==> src/rtl/matrix_pkg.sv <==
// -----------------------------------------------------------------------------
// matrix_pkg
// Shared constants for the matrix-sum datapath (load, sum and display stages)
// and the state encoding of the result display FSM.
// -----------------------------------------------------------------------------
package matrix_pkg;

  // Width of one RAM word / one result matrix, and of one displayed byte.
  localparam int MATRIX_W = 256;
  localparam int BYTE_W   = 8;

  // RAM word addresses used by the datapath stages.
  localparam int OPB_BASE    = 32;
  localparam int RESULT_BASE = 64;

  // Display FSM states. Explicit 2-bit encoding so the values can be mirrored
  // by plain logic constants in legacy-style code.
  typedef enum logic [1:0] {
    IDLE  = 2'd0,
    FETCH = 2'd1,
    SHOW  = 2'd2,
    DONE  = 2'd3
  } disp_state_t;

endpackage : matrix_pkg

==> src/rtl/matrix_result_display_if.sv <==
// -----------------------------------------------------------------------------
// matrix_result_display_if
// Groups the request, RAM read and LED display signals of the result display.
//   start      : one-cycle request from the compute stage
//   repeat_en  : 1 = loop the bytes until reset, 0 = single pass
//   ram_addr   : registered RAM read address (display -> RAM)
//   ram_rdata  : RAM read data (RAM -> display)
//   leds       : displayed byte
//   byte_idx   : index of the byte currently shown
//   busy       : high while fetching or showing
//   done       : one-cycle pulse at the end of a single pass
// slave modport = display block, master modport = surrounding system.
// -----------------------------------------------------------------------------
interface matrix_result_display_if #(
  parameter int DATA_W = 256,
  parameter int ADDR_W = 8
);

  localparam int NBYTES = DATA_W / 8;
  localparam int IDX_W  = (NBYTES > 1) ? $clog2(NBYTES) : 1;

  logic              start;
  logic              repeat_en;
  logic [ADDR_W-1:0] ram_addr;
  logic [DATA_W-1:0] ram_rdata;
  logic [7:0]        leds;
  logic [IDX_W-1:0]  byte_idx;
  logic              busy;
  logic              done;

  modport master (
    output start, repeat_en, ram_rdata,
    input  ram_addr, leds, byte_idx, busy, done
  );

  modport slave (
    input  start, repeat_en, ram_rdata,
    output ram_addr, leds, byte_idx, busy, done
  );

endinterface : matrix_result_display_if

==> src/rtl/matrix_result_display_tick_prescaler.sv <==
// -----------------------------------------------------------------------------
// tick_prescaler
// Free-running modulo-TICK_DIV counter that sets the per-byte display time.
//   clk   : system clock
//   rst   : asynchronous active-low reset
//   clear : forces the count to 0 (held while the display is not showing)
//   tick  : high while the count is TICK_DIV-1; the count then wraps to 0
// -----------------------------------------------------------------------------
module tick_prescaler #(
  parameter int TICK_DIV = 25_000_000
) (
  input  logic clk,
  input  logic rst,
  input  logic clear,
  output logic tick
);

  localparam int CNT_W = $clog2(TICK_DIV);

  logic [CNT_W-1:0] r_count;
  logic             w_wrap;

  assign w_wrap = (r_count == CNT_W'(TICK_DIV - 1));

  always_ff @(posedge clk or negedge rst) begin
    if (!rst) begin
      r_count <= '0;
    end else if (clear || w_wrap) begin
      r_count <= '0;
    end else begin
      r_count <= r_count + 1'b1;
    end
  end

  // A cleared counter never reports a tick, so the caller sees a full
  // interval after releasing clear.
  assign tick = w_wrap & ~clear;

endmodule : tick_prescaler

==> src/rtl/matrix_result_display.sv <==
// -----------------------------------------------------------------------------
// matrix_result_display
// On a start request, reads the result word once from RAM into a shadow
// register, then shows it on the LEDs one byte at a time (byte 0 first), each
// byte for TICK_DIV cycles. Either loops forever (repeat_en=1 at the last
// byte) or finishes with a one-cycle done pulse.
//   clk  : system clock
//   rst  : asynchronous active-low reset; aborts any pass without done
//   disp : display interface (slave side), see matrix_result_display_if
// All outputs come straight from registers.
// -----------------------------------------------------------------------------
module matrix_result_display
  import matrix_pkg::BYTE_W, matrix_pkg::MATRIX_W;
#(
  parameter int DATA_W      = MATRIX_W,
  parameter int ADDR_W      = 8,
  parameter int RESULT_BASE = matrix_pkg::RESULT_BASE,
  parameter int RAM_LATENCY = 2,
  parameter int TICK_DIV    = 25_000_000
) (
  input  logic                     clk,
  input  logic                     rst,
  matrix_result_display_if.slave   disp
);

  localparam int NBYTES = DATA_W / BYTE_W;
  localparam int IDX_W  = (NBYTES > 1) ? $clog2(NBYTES) : 1;
  localparam int LAT_W  = $clog2(RAM_LATENCY + 1);

  localparam logic [1:0] ST_IDLE  = matrix_pkg::IDLE;
  localparam logic [1:0] ST_FETCH = matrix_pkg::FETCH;
  localparam logic [1:0] ST_SHOW  = matrix_pkg::SHOW;
  localparam logic [1:0] ST_DONE  = matrix_pkg::DONE;

  logic [1:0]        r_state;
  logic [1:0]        w_next_state;
  logic [ADDR_W-1:0] r_ram_addr;
  logic [LAT_W-1:0]  r_lat_cnt;
  logic [DATA_W-1:0] r_shadow;
  logic [7:0]        r_leds;
  logic [IDX_W-1:0]  r_byte_idx;
  logic              r_busy;
  logic              r_done;

  logic              w_lat_hit;
  logic              w_last_byte;
  logic [IDX_W-1:0]  w_next_idx;
  logic              w_tick;
  logic              w_tick_clear;

  // The edge on which the latency count reaches RAM_LATENCY is the capture
  // edge, i.e. the count currently reads RAM_LATENCY-1.
  assign w_lat_hit   = (r_lat_cnt == LAT_W'(RAM_LATENCY - 1));
  assign w_last_byte = (r_byte_idx == IDX_W'(NBYTES - 1));
  assign w_next_idx  = w_last_byte ? '0 : r_byte_idx + 1'b1;

  // The prescaler only runs while a byte is on display; entering SHOW
  // therefore always starts a fresh interval.
  assign w_tick_clear = (r_state != ST_SHOW);

  tick_prescaler #(
    .TICK_DIV (TICK_DIV)
  ) u_tick_prescaler (
    .clk   (clk),
    .rst   (rst),
    .clear (w_tick_clear),
    .tick  (w_tick)
  );

  always_comb begin
    // NOTE: default first so every path assigns w_next_state and no latch is inferred.
    w_next_state = r_state;
    unique case (r_state)
      ST_IDLE:  if (disp.start) w_next_state = ST_FETCH;
      ST_FETCH: if (w_lat_hit)  w_next_state = ST_SHOW;
      ST_SHOW:  if (w_tick && w_last_byte && !disp.repeat_en) w_next_state = ST_DONE;
      ST_DONE:  w_next_state = ST_IDLE;
      default:  w_next_state = ST_IDLE;
    endcase
  end

  always_ff @(posedge clk or negedge rst) begin
    if (!rst) begin
      r_state    <= ST_IDLE;
      r_ram_addr <= '0;
      r_lat_cnt  <= '0;
      // NOTE: the shadow is a plain register, not a RAM, so it is reset with
      // everything else and a fresh pass never shows stale data.
      r_shadow   <= '0;
      r_leds     <= '0;
      r_byte_idx <= '0;
      r_busy     <= 1'b0;
      r_done     <= 1'b0;
    end else begin
      r_state <= w_next_state;
      // Status flags follow the next state so they line up with r_state.
      r_busy  <= (w_next_state == ST_FETCH) || (w_next_state == ST_SHOW);
      r_done  <= (w_next_state == ST_DONE);

      unique case (r_state)
        ST_IDLE: begin
          if (disp.start) begin
            r_ram_addr <= ADDR_W'(RESULT_BASE);
            r_lat_cnt  <= '0;
          end
        end
        ST_FETCH: begin
          r_lat_cnt <= r_lat_cnt + 1'b1;
          if (w_lat_hit) begin
            r_shadow   <= disp.ram_rdata;
            r_leds     <= disp.ram_rdata[BYTE_W-1:0];
            r_byte_idx <= '0;
          end
        end
        ST_SHOW: begin
          // On the final boundary of a single pass the last byte stays lit.
          if (w_tick && !(w_last_byte && !disp.repeat_en)) begin
            r_byte_idx <= w_next_idx;
            r_leds     <= r_shadow[BYTE_W*int'(w_next_idx) +: BYTE_W];
          end
        end
        default: ;
      endcase
    end
  end

  assign disp.ram_addr = r_ram_addr;
  assign disp.leds     = r_leds;
  assign disp.byte_idx = r_byte_idx;
  assign disp.busy     = r_busy;
  assign disp.done     = r_done;

endmodule : matrix_result_display

==> src/flat_wrapper.sv <==
// flat-port wrapper written by rule: the top's interface ports become plain ports
module matrix_result_display_flat import matrix_pkg::BYTE_W, matrix_pkg::MATRIX_W;
#(
  parameter int DATA_W      = MATRIX_W,
  parameter int ADDR_W      = 8,
  parameter int RESULT_BASE = matrix_pkg::RESULT_BASE,
  parameter int RAM_LATENCY = 2,
  parameter int TICK_DIV    = 25_000_000
)
  (clk, rst, disp_start, disp_repeat_en, disp_ram_rdata, disp_ram_addr, disp_leds, disp_byte_idx, disp_busy, disp_done);
  matrix_result_display_if #(.DATA_W(DATA_W), .ADDR_W(ADDR_W)) disp_i ();
  input  logic clk;
  input  logic rst;
  input wire logic [$bits(disp_i.start)-1:0] disp_start;
  input wire logic [$bits(disp_i.repeat_en)-1:0] disp_repeat_en;
  input wire logic [$bits(disp_i.ram_rdata)-1:0] disp_ram_rdata;
  output wire logic [$bits(disp_i.ram_addr)-1:0] disp_ram_addr;
  output wire logic [$bits(disp_i.leds)-1:0] disp_leds;
  output wire logic [$bits(disp_i.byte_idx)-1:0] disp_byte_idx;
  output wire logic [$bits(disp_i.busy)-1:0] disp_busy;
  output wire logic [$bits(disp_i.done)-1:0] disp_done;
  assign disp_i.start = disp_start;
  assign disp_i.repeat_en = disp_repeat_en;
  assign disp_i.ram_rdata = disp_ram_rdata;
  assign disp_ram_addr = disp_i.ram_addr;
  assign disp_leds = disp_i.leds;
  assign disp_byte_idx = disp_i.byte_idx;
  assign disp_busy = disp_i.busy;
  assign disp_done = disp_i.done;
  matrix_result_display #(.DATA_W(DATA_W), .ADDR_W(ADDR_W), .RESULT_BASE(RESULT_BASE), .RAM_LATENCY(RAM_LATENCY), .TICK_DIV(TICK_DIV)) u_core (.clk(clk), .rst(rst), .disp(disp_i));
endmodule
==> config.mk <==
export PLATFORM = asap7
export DESIGN_NAME = matrix_result_display_flat
export DESIGN_NICKNAME = d
export VERILOG_FILES = /design/src/rtl/matrix_pkg.sv /design/src/rtl/matrix_result_display_if.sv /design/src/rtl/matrix_result_display_tick_prescaler.sv /design/src/rtl/matrix_result_display.sv /design/src/flat_wrapper.sv
export SDC_FILE = /design/constraint.sdc
export NUM_CORES = 1
export LEC_CHECK = 0
export BUFFER_PORTS_ARGS = -buffer_cell BUFx2_ASAP7_75t_R
export CAP_MARGIN = 20
export CORE_UTILIZATION = 58
export CORNER = BC
export DETAILED_ROUTE_END_ITERATION = 16
export GPL_TIMING_DRIVEN = 0
export PLACE_DENSITY = 0.87
export SYNTH_ARGS = -nofsm -noshare
export SYNTH_HDL_FRONTEND = slang
export SYNTH_SLANG_ARGS = --single-unit
==> constraint.sdc <==
# times in ps, capacitances in fF
create_clock -name clk -period 290 [get_ports clk]
set_input_delay 29 -clock clk [delete_from_list [all_inputs] [get_ports clk]]
set_output_delay 29 -clock clk [all_outputs]
set_load 3 [all_outputs]
==> flow_metrics.py <==
metrics = {
    "die": {
        "die_h_um": 21.8,
        "initial_utilization": 0.591,
        "die_w_um": 21.8,
        "die-area_um2": 473,
        "rows": 72,
        "core-area_um2": 383,
        "ioPinCount": 283,
    },
    "power_and_ir_drop": {
        "leakagePower_nw": 164,
        "power_density_nw_per_um2": 24200,
        "design_power_total_mw": 7.77,
        "peakVddDrop_mv": 7.18,
    },
    "layout": {
        "layout-drive-gt1-share": 0.493,
        "syn_to_final_growth_pct": 42.0,
        "utilization": 0.839,
        "diodes": 0,
        "fin_nets": 3142,
    },
    "sta": {
        "finalHoldViolCount": 0,
        "max_slew_margin": 0.322,
        "fmax_mhz": 3590,
        "fin_worst_skew_ps": 4.77,
        "slew_violations": 0,
        "fin_crit_ps": 279,
        "tightest_slew_ps": 217,
        "rsz0062_at_grt": "no",
        "setup_viol": 0,
        "post-route-period-util": 0.961,
        "hold_ws_ps": 2.85,
    },
    "placement": {
        "port_buffers": 275,
        "hpwl_mm": 4.80,
        "gp_congestion": 0.659,
    },
    "critical_path": {
        "worst_setup_path_start_kind": "flip-flop",
        "slowest_stage": "DFFASRHQNx1",
        "rr_startpoint": "u_core.u_tick_prescaler.r_count[0]",
        "cp.required_ps": 358,
        "end_kind": "flip-flop",
        "criticalPathCategory": "flip-flop to flip-flop",
        "crit_top_cell": "NOR2x1",
        "max_stage_delay_ps": 55,
        "cp_max_fo": 10,
        "r2r_end": "u_core.disp.leds[1]",
        "arrival_ps": 347,
        "reg2reg_setup_slack_ps": 11,
        "reg2regPathDepth": 7,
        "worstPathCellList": "OR5x2 -> NOR2x1 -> AND5x2 -> NOR2x1 -> BUFx2 -> OR4x1 -> OA22x2",
    },
    "global_route": {
        "grt_pass1_vias": 19672,
        "overflow": 0,
        "grt_max_degree": 89,
        "grt_pass1_wl_mm": 11.0,
        "track_usage": 0.187,
    },
    "detailed_routing": {
        "via_count": 22757,
        "ant_nets": 0,
        "wire_per_inst_um": 2.67,
        "drcViolationCount": 0,
        "routedLengthm2_mm": 2.01,
        "vias_per_cell": 7.47,
        "wl_m4_mm": 1.48,
        "dr_wl_m3_mm": 4.03,
        "routed_wl_mm": 8.15,
        "drtIter0Drc": 782,
        "drtPass1Iterations": 5,
    },
    "worst_hold_path": {
        "whs_path_depth": 5,
        "min_to": "u_core.r_shadow[144]",
        "holdCritStartpoint": "disp_ram_rdata[144]",
        "hp-class": "input pin to flip-flop",
    },
    "yosys": {
        "syn_area_per_cell_um2": 0.141,
        "syn_area_um2": 226,
        "yosysUniqueCellTypes": 40,
        "ys_ff_latch": 301,
        "synth_cells": 1603,
        "ys_seq_area_frac": 0.504,
        "ys_warn_count": 1,
    },
    "clock_network": {
        "cts_tree": "built",
        "cts.clk_slew.worst_paths_ps": 12,
        "cts.sinks": 301,
        "clk_latency_ps": 75,
        "cts_buffers": 36,
        "clk_path_buf_depth": 3,
        "htreeDepth": 2,
        "ctsRootBufferMaster": "BUFx4",
        "post_cts_resized": 0,
    },
    "status": {
        "outcome": "completed",
    },
    "job": {
        "cap_violations": 0,
    },
}
[placed cells by master, fill, tap and decap left out, types with 2 or more instances in the layout]
| cell type | count |
|---|---|
| XOR2x2 | 2 |
| OA211x2 | 125 |
| OA22x2 | 5 |
| AND4x1 | 2 |
| BUFx2 | 1062 |
| OR2x2 | 13 |
| OA21x2 | 16 |
| NOR2x1 | 157 |
| DFFASRHQNx1 | 301 |
| BUFx4 | 5 |
| OA31x2 | 3 |
| AND5x1 | 3 |
| BUFx6f | 2 |
| AO21x1 | 310 |
| NAND2x1 | 130 |
| AO22x1 | 2 |
| NOR3x1 | 2 |
| OR4x1 | 9 |
| TIEHIx1 | 301 |
| AO32x1 | 2 |
| INVx1 | 151 |
| TIELOx1 | 7 |
| XNOR2x2 | 6 |
| AOI21x1 | 2 |
| OR3x4 | 2 |
| OAI21x1 | 6 |
| OR5x1 | 2 |
| BUFx8 | 40 |
| AND3x1 | 31 |
| OR3x1 | 51 |
| OR4x2 | 2 |
| AND2x2 | 137 |
| BUFx16f | 3 |
[kinds of logic after synthesis]
family | count (synthesis) | share of synthesized area
other cells | 2 | 0.000386
buf+inv | 271 | 0.0682
compound gates | 473 | 0.205
flops | 301 | 0.504
simple gates | 547 | 0.216
xor+xnor | 9 | 0.00644
[state kept, by name, indices dropped and copies added, names as in the netlist]
signal / count
u_core.disp.busy: 1
u_core.disp.byte_idx: 5
u_core.disp.done: 1
u_core.disp.leds: 8
u_core.disp.ram_addr: 1
u_core.r_lat_cnt: 2
u_core.r_shadow: 256
u_core.r_state: 2
u_core.u_tick_prescaler.r_count: 25
[critical path, delay by kind of cell (launching register included)]
| family | cells | cell delay (ps) |
|---|---|---|
| and+or+nand+nor | 5 | 161 |
| AOI/OAI and AO/OA | 1 | 21 |
| buffers and inverters | 1 | 28 |
| DFF | 1 | 55 |
[layout make-up]
cell class	instances	area, µm²
tie	308	13.5
buffer	120	8.84
fill	1351	61.7
clock inverter	1	0.0729
clock buffer	58	8.46
timing repair buffer	935	69.0
sequential	301	114
inverter	151	6.60
tap	144	4.20
multi-input combinational	1029	96.7
[through the flow]
| stage | std cells | setup WS [ps] | setup TNS (ps) | instance area [µm²] |
|---|---|---|---|---|
| CTS | 2870 | 19.6 | 0 | 309 |
| finish | 3047 | 11.2 | 0 | 321 |
| detailed placement | 2331 | 24.1 | 0 | 265 |
| global placement | 2328 | -128 | -32853 | 264 |
| global route | 3047 | 11.9 | 0 | 321 |
| floorplan | 1909 | 36.6 | 0 | 240 |
[what timing repair did]
action,CTS,global route
hold endpoints to repair,323,98
hold buffers,480,177
setup buffers,0,0
[cells in the mapped netlist (all sizes together)]
| master | n | area [µm²] |
|---|---|---|
| AO32 | 2 | 0.233 |
| AO221 | 1 | 0.146 |
| OAI22 | 1 | 0.146 |
| NOR3 | 2 | 0.321 |
| OA21 | 16 | 1.63 |
| NOR2 | 157 | 13.7 |
| OR4 | 11 | 1.15 |
| AOI21 | 2 | 0.233 |
| OR5 | 3 | 0.365 |
| XNOR2 | 7 | 1.14 |
| OR3 | 54 | 4.83 |
| NAND2 | 130 | 11.4 |
| AND3 | 32 | 2.81 |
| BUF | 120 | 8.84 |
| DFFASRHQN | 301 | 114 |
| OA211 | 125 | 14.6 |
| OA22 | 5 | 0.729 |
| AND2 | 138 | 12.1 |
| AND4 | 2 | 0.204 |
| OAI21 | 6 | 0.700 |
| AO21 | 310 | 27.1 |
| AO22 | 2 | 0.262 |
| XOR2 | 2 | 0.321 |
| TIELO | 1 | 0.0437 |
| INV | 151 | 6.60 |
| OR2 | 14 | 1.25 |
| AND5 | 4 | 0.642 |
| TIEHI | 1 | 0.0437 |
| OA31 | 3 | 0.656 |
[power breakdown]
group / switching [mW] / internal, mW / total, mW
clock network: 0.575 / 0.718 / 1.29
registers: 0.461 / 2.41 / 2.87
logic: 1.69 / 1.92 / 3.60
[layer usage]
layer | part of all wire | up-vias | track usage
M1 | - | 7555 | -
M7 | 0.0020 | - | 0.00201
M3 | 0.49 | 3023 | 0.396
M5 | 0.073 | 24 | 0.0713
M4 | 0.18 | 509 | 0.0692
M2 | 0.25 | 11635 | 0.382
M6 | 0.0016 | 11 | 0
[worst max path at each step]
stage                                                  start                                  end  slack (ps)  cells past startpoint
after floorplan           u_core.u_tick_prescaler.r_count[0]  u_core.u_tick_prescaler.r_count[24]          37                      7
after global placement                                   rst                 u_core.r_shadow[169]        -128                      1
after detailed placement             u_core.disp.byte_idx[1]                  u_core.disp.leds[0]          24                      9
after CTS                            u_core.disp.byte_idx[1]                  u_core.disp.leds[2]          20                      9
after global routing      u_core.u_tick_prescaler.r_count[0]                  u_core.disp.leds[1]          12                      7
final                     u_core.u_tick_prescaler.r_count[0]                  u_core.disp.leds[1]          11                      7
(Power assumes the default switching activity.)
